File: config.mk
export PLATFORM = asap7
export DESIGN_NAME = hazard_control_unit
export DESIGN_NICKNAME = d
export VERILOG_FILES = /design/src/rtl/hazard_control_unit.sv
export SDC_FILE = /design/constraint.sdc
export NUM_CORES = 1
export LEC_CHECK = 0
export BUFFER_PORTS_ARGS = -buffer_cell BUFx2_ASAP7_75t_R
export CORE_AREA = 1 1 5.1 5.3
export CORNER = WC
export CTS_CLUSTER_SIZE = 20
export DETAILED_ROUTE_END_ITERATION = 16
export DIE_AREA = 0 0 6.1 6.3
export GPL_ROUTABILITY_DRIVEN = 0
export PLACE_DENSITY_LB_ADDON = 0.2
export SLEW_MARGIN = 0
export SYNTH_ARGS = -nofsm -noshare
export SYNTH_HDL_FRONTEND = slang
export SYNTH_SLANG_ARGS = --single-unit
export TNS_END_PERCENT = 5
File: constraint.sdc
# times in ps, capacitances in fF
create_clock -name clk -period 275 [get_ports clk]
set_clock_uncertainty 20 [all_clocks]
set_input_delay 27.5 -clock clk [delete_from_list [all_inputs] [get_ports clk]]
set_output_delay 27.5 -clock clk [all_outputs]
set_load 2 [all_outputs]
File: src/rtl/hazard_control_unit.sv
// hazard_control_unit
// Pipeline hazard controller for a short in-order pipeline. It detects
// load-use hazards between the DE and FD buffers, inserts STALL_CYCLES
// bubbles, flushes on taken branches and parks the pipe on HLT until resume.
// Optional feature macro: STALL_COUNTER_EN adds a saturating counter of
// cycles in which the PC is frozen; without it stall_count is tied to zero.
// The registered FSM state is exposed on ctrl_state (RUN=00, STALL=01,
// HALTED=10).
module hazard_control_unit #(
  parameter int unsigned STALL_CYCLES = 1,
  parameter int unsigned CNT_W        = 16
) (
  input  logic             clk,
  input  logic             reset,
  input  logic             de_mem_read,
  input  logic             de_reg_write,
  input  logic [2:0]       de_write_add,
  input  logic [2:0]       fd_src1,
  input  logic [2:0]       fd_src2,
  input  logic [1:0]       fd_src_valid,
  input  logic             branch_taken,
  input  logic             halt_req,
  input  logic             resume,
  output logic             pc_write_en,
  output logic             fd_write_en,
  output logic             fd_flush,
  output logic             de_flush,
  output logic [1:0]       ctrl_state,
  output logic [CNT_W-1:0] stall_count
);

  typedef enum logic [1:0] {
    ST_RUN    = 2'b00,
    ST_STALL  = 2'b01,
    ST_HALTED = 2'b10
  } state_t;

  // Remaining bubbles after the hazard cycle itself.
  localparam logic [3:0] STALL_INIT = 4'(STALL_CYCLES - 1);

  state_t     state_q, state_d;
  logic [3:0] cnt_q, cnt_d;
  logic       hazard;

  assign hazard = de_mem_read & de_reg_write &
                  ((fd_src_valid[0] & (fd_src1 == de_write_add)) |
                   (fd_src_valid[1] & (fd_src2 == de_write_add)));

  assign ctrl_state = state_q;

  // Next-state and pipeline-control outputs; reset overrides everything.
  always_comb begin
    state_d     = state_q;
    cnt_d       = cnt_q;
    pc_write_en = 1'b1;
    fd_write_en = 1'b1;
    fd_flush    = 1'b0;
    de_flush    = 1'b0;
    if (reset) begin
      pc_write_en = 1'b0;
      fd_write_en = 1'b0;
      fd_flush    = 1'b1;
      de_flush    = 1'b1;
      state_d     = ST_RUN;
      cnt_d       = 4'd0;
    end else begin
      case (state_q)
        ST_RUN: begin
          if (branch_taken) begin
            fd_flush = 1'b1;
            de_flush = 1'b1;
          end else if (hazard) begin
            pc_write_en = 1'b0;
            fd_write_en = 1'b0;
            de_flush    = 1'b1;
            cnt_d       = STALL_INIT;
            state_d     = (STALL_INIT == 4'd0) ? ST_RUN : ST_STALL;
          end else if (halt_req) begin
            pc_write_en = 1'b0;
            fd_write_en = 1'b0;
            fd_flush    = 1'b1;
            state_d     = ST_HALTED;
          end
        end
        ST_STALL: begin
          if (branch_taken) begin
            // A taken branch squashes the dependent instruction anyway.
            fd_flush = 1'b1;
            de_flush = 1'b1;
            cnt_d    = 4'd0;
            state_d  = ST_RUN;
          end else begin
            pc_write_en = 1'b0;
            fd_write_en = 1'b0;
            de_flush    = 1'b1;
            if (cnt_q <= 4'd1) begin
              cnt_d   = 4'd0;
              state_d = ST_RUN;
            end else begin
              cnt_d = cnt_q - 4'd1;
            end
          end
        end
        ST_HALTED: begin
          pc_write_en = 1'b0;
          fd_write_en = 1'b0;
          de_flush    = 1'b1;
          if (resume) state_d = ST_RUN;
        end
        default: begin
          // Unreachable encoding: freeze the pipe for one cycle and recover.
          pc_write_en = 1'b0;
          fd_write_en = 1'b0;
          de_flush    = 1'b1;
          cnt_d       = 4'd0;
          state_d     = ST_RUN;
        end
      endcase
    end
  end

  // State and bubble counter registers.
  always_ff @(posedge clk or posedge reset) begin
    if (reset) begin
      state_q <= ST_RUN;
      cnt_q   <= 4'd0;
    end else begin
      state_q <= state_d;
      cnt_q   <= cnt_d;
    end
  end

`ifdef STALL_COUNTER_EN
  logic [CNT_W-1:0] stall_count_q, stall_count_d;

  // Count frozen-PC cycles, saturating at all-ones.
  always_comb begin
    stall_count_d = stall_count_q;
    if (!pc_write_en && (stall_count_q != {CNT_W{1'b1}}))
      stall_count_d = stall_count_q + 1'b1;
  end

  // Stall counter register.
  always_ff @(posedge clk or posedge reset) begin
    if (reset) stall_count_q <= '0;
    else       stall_count_q <= stall_count_d;
  end

  assign stall_count = stall_count_q;
`else
  assign stall_count = '0;
`endif

endmodule

==> metrics.yaml, run 1 <==
timing:
  worst_pin_slew_ps: 56.4
  min_period_ps: 287
  setup_ws_ps: -12.1
  rsz0062_at_grt: "yes"
  fin_crit_sh_pct: 104
  maxSlewHeadroom_pct: 82.4
  final_max_slew_viol_count: 0
  hold_violations: 0
  fmax_ghz: 3.48
  setup_viol: 4
placement:
  portBuffers: 22
  place_area_um2: 6.30
  place_hpwl_um: 92.3
  placed_cells_incl_taps: 96
grt:
  grt_usage_pct: 2.89
  first_global_vias: 416
  grt_overflow_total: 0
  grt_max_degree: 7
  grt_first_pass_wirelength_um: 150
power:
  power.leakage_nw: 65.9
  power.density_nw_per_um2: 2900
  ir_drop_mv: 0.557
logic_synthesis:
  ys.warnings.count: 1
  synth_seq_area_share_pct: 8.50
  synthSimpleGateAreaFrac_pct: 17.0
  yosys.area_share.xor_xnor_pct: 22.9
  syn_inst: 46
  synthAdderAreaFrac_pct: 0
  ys_ff_latch: 1
  synth_comb_area_leader: "buffers and inverters"
  syn_area_um2: 4.46
  syn_avg_cell_area_um2: 0.0970
  ys_types: 16
  synth_compound_area_share_pct: 11.4
final_layout:
  final_cell_area_um2: 6.81
  seq_area_um2: 0.379
  multiInputGateArea_um2: 2.29
  fillers: 106
  drive_gt1_share_pct: 45.5
  antenna_cells: 0
  largest_reg_flops: 1
  syn_to_final_growth_pct: 52.6
  stdcell_count: 96
  nNetsFinal: 86
worst_setup_path:
  path_delay_family: "compound AO/OA/AOI/OAI gates"
  crit_slowest_cell: "AO32x1"
  crit_fanout: 3
  cp_slowest_stage_delay_ps: 52
  end_kind: "output port"
  worstSetupStartpointType: "primary input"
  critPathArrivalTime_ps: 240
  critical_path_class: "in -> out"
  crit_chain: "BUFx12f, XNOR2x2, AND4x1, OAI21x1, AO32x1, BUFx3"
  cp.required_ps: 228
  cp_num_buf_inv: 2
clocking:
  clk_pin_slew_ps: 0.1
  ctsHoldBuffers: 0
  insertion_delay_ps: 0.04
hold_path:
  min_path_type: "in -> async"
die:
  initial_core_util_pct: 27.2
  die_area_um2: 38.4
  rows: 15
  die_h_um: 6.30
  core_um2: 16.4
  io_pins: 40
  die_w_um: 6.10
detailed_routing:
  postRouteWirelength_um: 94
  drt_iter0_markers: 5
  wl_per_cell_um: 0.979
  drt-pass1-iter-count: 2
  vias_per_cell: 3.63
  via_count: 348
  drc_errors: 0
  ant_nets: 0
outcome:
  status: "complete, but fails checks"
  violations: "setup timing"
flow_run:
  drv_cap: 0
-- per-stage QoR --
stage | setup TNS, ps | utilization, % | total power [W] | worst slack (ps) | hold WS, ps
6_report | -43.5 | 41.5 | 0.0000197 | -12.1 | 24.1
2_1_floorplan | -19.3 | - | 0.0000164 | -19.3 | -7.41
5_1_grt | -85.0 | 41.5 | 0.0000207 | -21.0 | 28.3
3_5_place_dp | -122 | 38.4 | 0.0000178 | -27.8 | 24.9
3_3_place_gp | -118 | 38.4 | 0.0000178 | -27.7 | 24.6
4_1_cts | -49.9 | 41.3 | 0.0000197 | -14.2 | 25.1
-- Yosys cell counts (all sizes together) --
library cell,n,area [um^2]
BUF,20,1.49
NAND2,1,0.0875
AND4,3,0.321
TIEHI,1,0.0437
XNOR2,6,1.02
AND3,2,0.175
DFFASRHQN,1,0.379
AO32,2,0.233
AO221,1,0.160
TIELO,1,0.0437
AND2,2,0.175
INV,5,0.219
OAI21,1,0.117
-- placed cells by master (no fill, tap or decap) --
master / instances
AO32x1: 2
XNOR2x2: 2
INVx1: 5
AND4x2: 1
BUFx2: 15
AND3x1: 2
TIEHIx1: 1
BUFx3: 4
AND2x2: 2
BUFx6f: 3
AO221x2: 1
TIELOx1: 17
NAND2x1: 1
OAI21x1: 1
BUFx12f: 1
BUFx4f: 1
AND4x1: 2
XNOR2x1: 4
DFFASRHQNx1: 1
-- cell families (layout without fill, tap and decap cells) --
kind of cell    after synthesis  count (layout)
buf+inv                      25              29
simple gates                  8               8
xor+xnor                      6               6
compound gates                4               4
other cells                   2              18
flops                         1               1
-- repair_timing --
action / in CTS / in global routing
setup endpoints to repair: 5 / 5
resized for setup: 17 / 1
setup buffers: 0 / 0
pin swaps: 10 / 2
-- layout make-up --
cell class | instances | area share, %
multi-input combinational | 18 | 33.6
timing repair buffer | 24 | 33.2
tap | 30 | 12.8
tie | 18 | 11.6
sequential | 1 | 5.57
inverter | 5 | 3.21
-- worst reg2reg max path, delay by kind of cell (launching register included) --
family / cells / stage delay [ps]
AND/OR/NAND/NOR: 1 / 49
buffers and inverters: 1 / 43
flip-flops: 1 / 84
AO/OA/AOI/OAI: 1 / 36
-- final timing paths --
path / startpoint / to / slack [ps] / cells after the start
worst max-delay path: de_write_add[1] / pc_write_en / -12 / 6
worst min-delay path: reset / ctrl_state[1] / 24 / 2
worst max register to register: ctrl_state[1] / ctrl_state[1] / 7 / 3
worst min register to register: ctrl_state[1] / ctrl_state[1] / 132 / 3
max in group asynchronous: reset / ctrl_state[1] / 194 / 2
min in group clk: resume / ctrl_state[1] / 53 / 3
-- power breakdown --
| part | internal, W | total, W | switching (W) |
|---|---|---|---|
| Sequential | 0.00000249 | 0.00000263 | 0.000000139 |
| Clock | 0 | 0 | 0 |
| Combinational | 0.00000934 | 0.0000171 | 0.00000770 |
-- metal layers --
layer | up-vias | track usage (%) | wire length (um)
M7 | - | 0 | 0
M1 | 145 | - | -
M4 | 17 | 3.90 | 27
M5 | 0 | 1.96 | 10
M6 | 0 | 0 | 0
M2 | 146 | 4.41 | 22
M3 | 40 | 4.48 | 33
Note: power is estimated with default switching activity, not from simulation.
==> run 2, diff against run 1 <==
clock period = 250 ps   (was 275 ps; I/O delays follow)
==> metrics.yaml, run 2 (synthesis gave the netlist of run 1 again) <==
power:
  power.density_nw_per_um2: 3200  # was 2900 nW/um^2
  ir_drop_mv: 0.678  # was 0.557 mV
  power.leakage_nw: 68.2  # was 65.9 nW
  p_int_w: 0.0000134  # was 0.0000118 W
  power_switching_w: 0.00000876  # was 0.00000784 W
  pwr-share-seq_pct: 13.3  # about the same
  clkPwrFrac_pct: 0  # about the same
  swShare_pct: 39.5  # was 39.7%
  combPwrFrac_pct: 86.7  # about the same
  power_w: 0.0000222  # was 0.0000197 W
detailed_routing:
  vias_per_cell: 3.72  # was 3.63
  postRouteWirelength_um: 92  # was 94 um
  wl_m4_um: 27  # unchanged
  ant_nets: 0  # unchanged
  wl_m2_um: 21  # was 22 um
  via_count: 365  # was 348
  wl_per_cell_um: 0.939  # was 0.979 um
  drc_errors: 0  # unchanged
  drt-pass1-iter-count: 2  # unchanged
  drt_iter0_markers: 5  # unchanged
  dr_wl_m3_um: 31  # was 33 um
die:
  io_pins: 40  # unchanged
  initial_core_util_pct: 27.2  # unchanged
  core_um2: 16.4  # unchanged
  die_area_um2: 38.4  # unchanged
  die_h_um: 6.30  # unchanged
  rows: 15  # unchanged
  die_w_um: 6.10  # unchanged
worst_setup_path:
  crit_slowest_cell: "AO32x1"  # unchanged
  crit_fanout: 3  # unchanged
  cp.required_ps: 205  # was 228 ps
  cp_num_buf_inv: 2  # unchanged
  critical_path_class: "in -> out"  # unchanged
  worstSetupStartpointType: "primary input"  # unchanged
  end_kind: "output port"  # unchanged
  crit_chain: "BUFx12f, XNOR2x2, AND4x1, OAI21x1, AO32x1, BUFx3"  # unchanged
  critPathArrivalTime_ps: 238  # was 240 ps
  path_delay_family: "compound AO/OA/AOI/OAI gates"  # unchanged
  cp_slowest_stage_delay_ps: 52  # about the same
outcome:
  violations: "setup timing"  # unchanged
  status: "complete, but fails checks"  # unchanged
timing:
  min_period_ps: 283
  fin_crit_sh_pct: 113
  rsz0062_at_grt: "yes"  # unchanged
  fin_tns_setup_ps: -148  # was -43.5 ps
  whs_ps: 51.5  # was 24.1 ps
  final_max_slew_viol_count: 0  # unchanged
  hold_violations: 0  # unchanged
  setup_ws_ps: -33.1  # was -12.1 ps
  maxSlewHeadroom_pct: 83.2  # was 82.4%
  worst_pin_slew_ps: 53.7  # was 56.4 ps
  fmax_ghz: 3.53
  setup_viol: 5  # was 4
hold_path:
  min_path_type: "in -> reg"  # was in -> async
grt:
  first_global_vias: 424  # was 416
  grt_first_pass_wirelength_um: 146  # was 150 um
  grt_overflow_total: 0  # unchanged
  grt_usage_pct: 2.87  # was 2.89%
  grt_max_degree: 6  # was 7
final_layout:
  final_common_cell: "TIELOx1"  # unchanged
  largest_reg_flops: 1  # unchanged
  mostFrequentLayoutCells: "TIELOx1 (17), BUFx2 (16), BUFx3 (6), INVx1 (5), XNOR2x1 (4)"  # was TIELOx1 (17), BUFx2 (15), INVx1 (5), XNOR2x1 (4), BUFx3 (4)
  drive_gt1_share_pct: 47.1  # was 45.5%
  nNetsFinal: 88  # was 86
  final_cell_area_um2: 6.94  # was 6.81 um^2
  antenna_cells: 0  # unchanged
  syn_to_final_growth_pct: 55.6  # was 52.6%
placement:
  portBuffers: 22  # unchanged
  place_hpwl_um: 91.8  # was 92.3 um
  place_area_um2: 6.46  # was 6.30 um^2
clocking:
  insertion_delay_ps: 0.03  # was 0.04 ps
  cts_setup_buffers: 0  # unchanged
  ctsHoldBuffers: 0  # unchanged
  clk_pin_slew_ps: 0.09  # was 0.1 ps
flow_run:
  drv_cap: 0  # unchanged
## run 2: cell types whose count changed in the layout (fill, tap and decap cells not counted), sizes merged
cell / delta
BUF: +2
## run 2: power by group through the flow
stage          clock (W)  sequential, W  combinational [W]
2_1_floorplan          0     0.00000307          0.0000149
3_3_place_gp           0     0.00000296          0.0000171
3_5_place_dp           0     0.00000296          0.0000171
4_1_cts                0     0.00000296          0.0000191
5_1_grt                0     0.00000297          0.0000202
6_report               0     0.00000295          0.0000192
## run 2: what timing repair did
| action | 4_1_cts | 5_1_grt |
|---|---|---|
| pin swaps | 9 | 3 |
| resized for setup | 16 | 1 |
| setup endpoints to repair | 5 | 5 |
## run 2: cell type report
cell class | instances | area (um^2)
Inverter | 5 | 0.219
Multi-Input combinational cell | 18 | 2.29
Tap cell | 30 | 0.875
Sequential cell | 1 | 0.379
Fill cell | 106 | 9.46
Timing Repair Buffer | 26 | 2.39
Tie cell | 18 | 0.787
## run 2: worst register-to-register path, stage delays in order (launching register included)
cell,delay [ps]
DFFASRHQNx1,89
BUFx3,37
AND4x2,45
AO32x1,36
## run 2: worst paths after layout
| check | from | to | slack, ps | depth (start not counted) |
|---|---|---|---|---|
| worst max-delay path | de_write_add[1] | pc_write_en | -33 | 6 |
| worst max register to register | ctrl_state[1] | ctrl_state[1] | -13 | 3 |
| min in group asynchronous | reset | ctrl_state[1] | 57 | 3 |
| worst min register to register | ctrl_state[1] | ctrl_state[1] | 128 | 3 |
| worst min-delay path | resume | ctrl_state[1] | 52 | 3 |
| max in group asynchronous | reset | ctrl_state[1] | 133 | 3 |
## run 2: layer usage
layer / track usage, % / vias to the layer above / part of all wire [%]
M7: 0 / - / 0
M6: 0 / 0 / 0
M5: 2.18 / 0 / 13
M4: 4.01 / 17 / 29
M3: 4.23 / 48 / 34
M2: 4.30 / 152 / 23
M1: - / 148 / -
## run 2: per-stage QoR
stage / instances / worst slack [ps] / util [%]
global route: 98 / -40.9 / 42.3
CTS: 98 / -35.2 / 42.1
floorplan: 62 / -41.8 / -
detailed placement: 98 / -47.0 / 39.4
finish: 98 / -33.1 / 42.3
global placement: 98 / -47.3 / 39.4
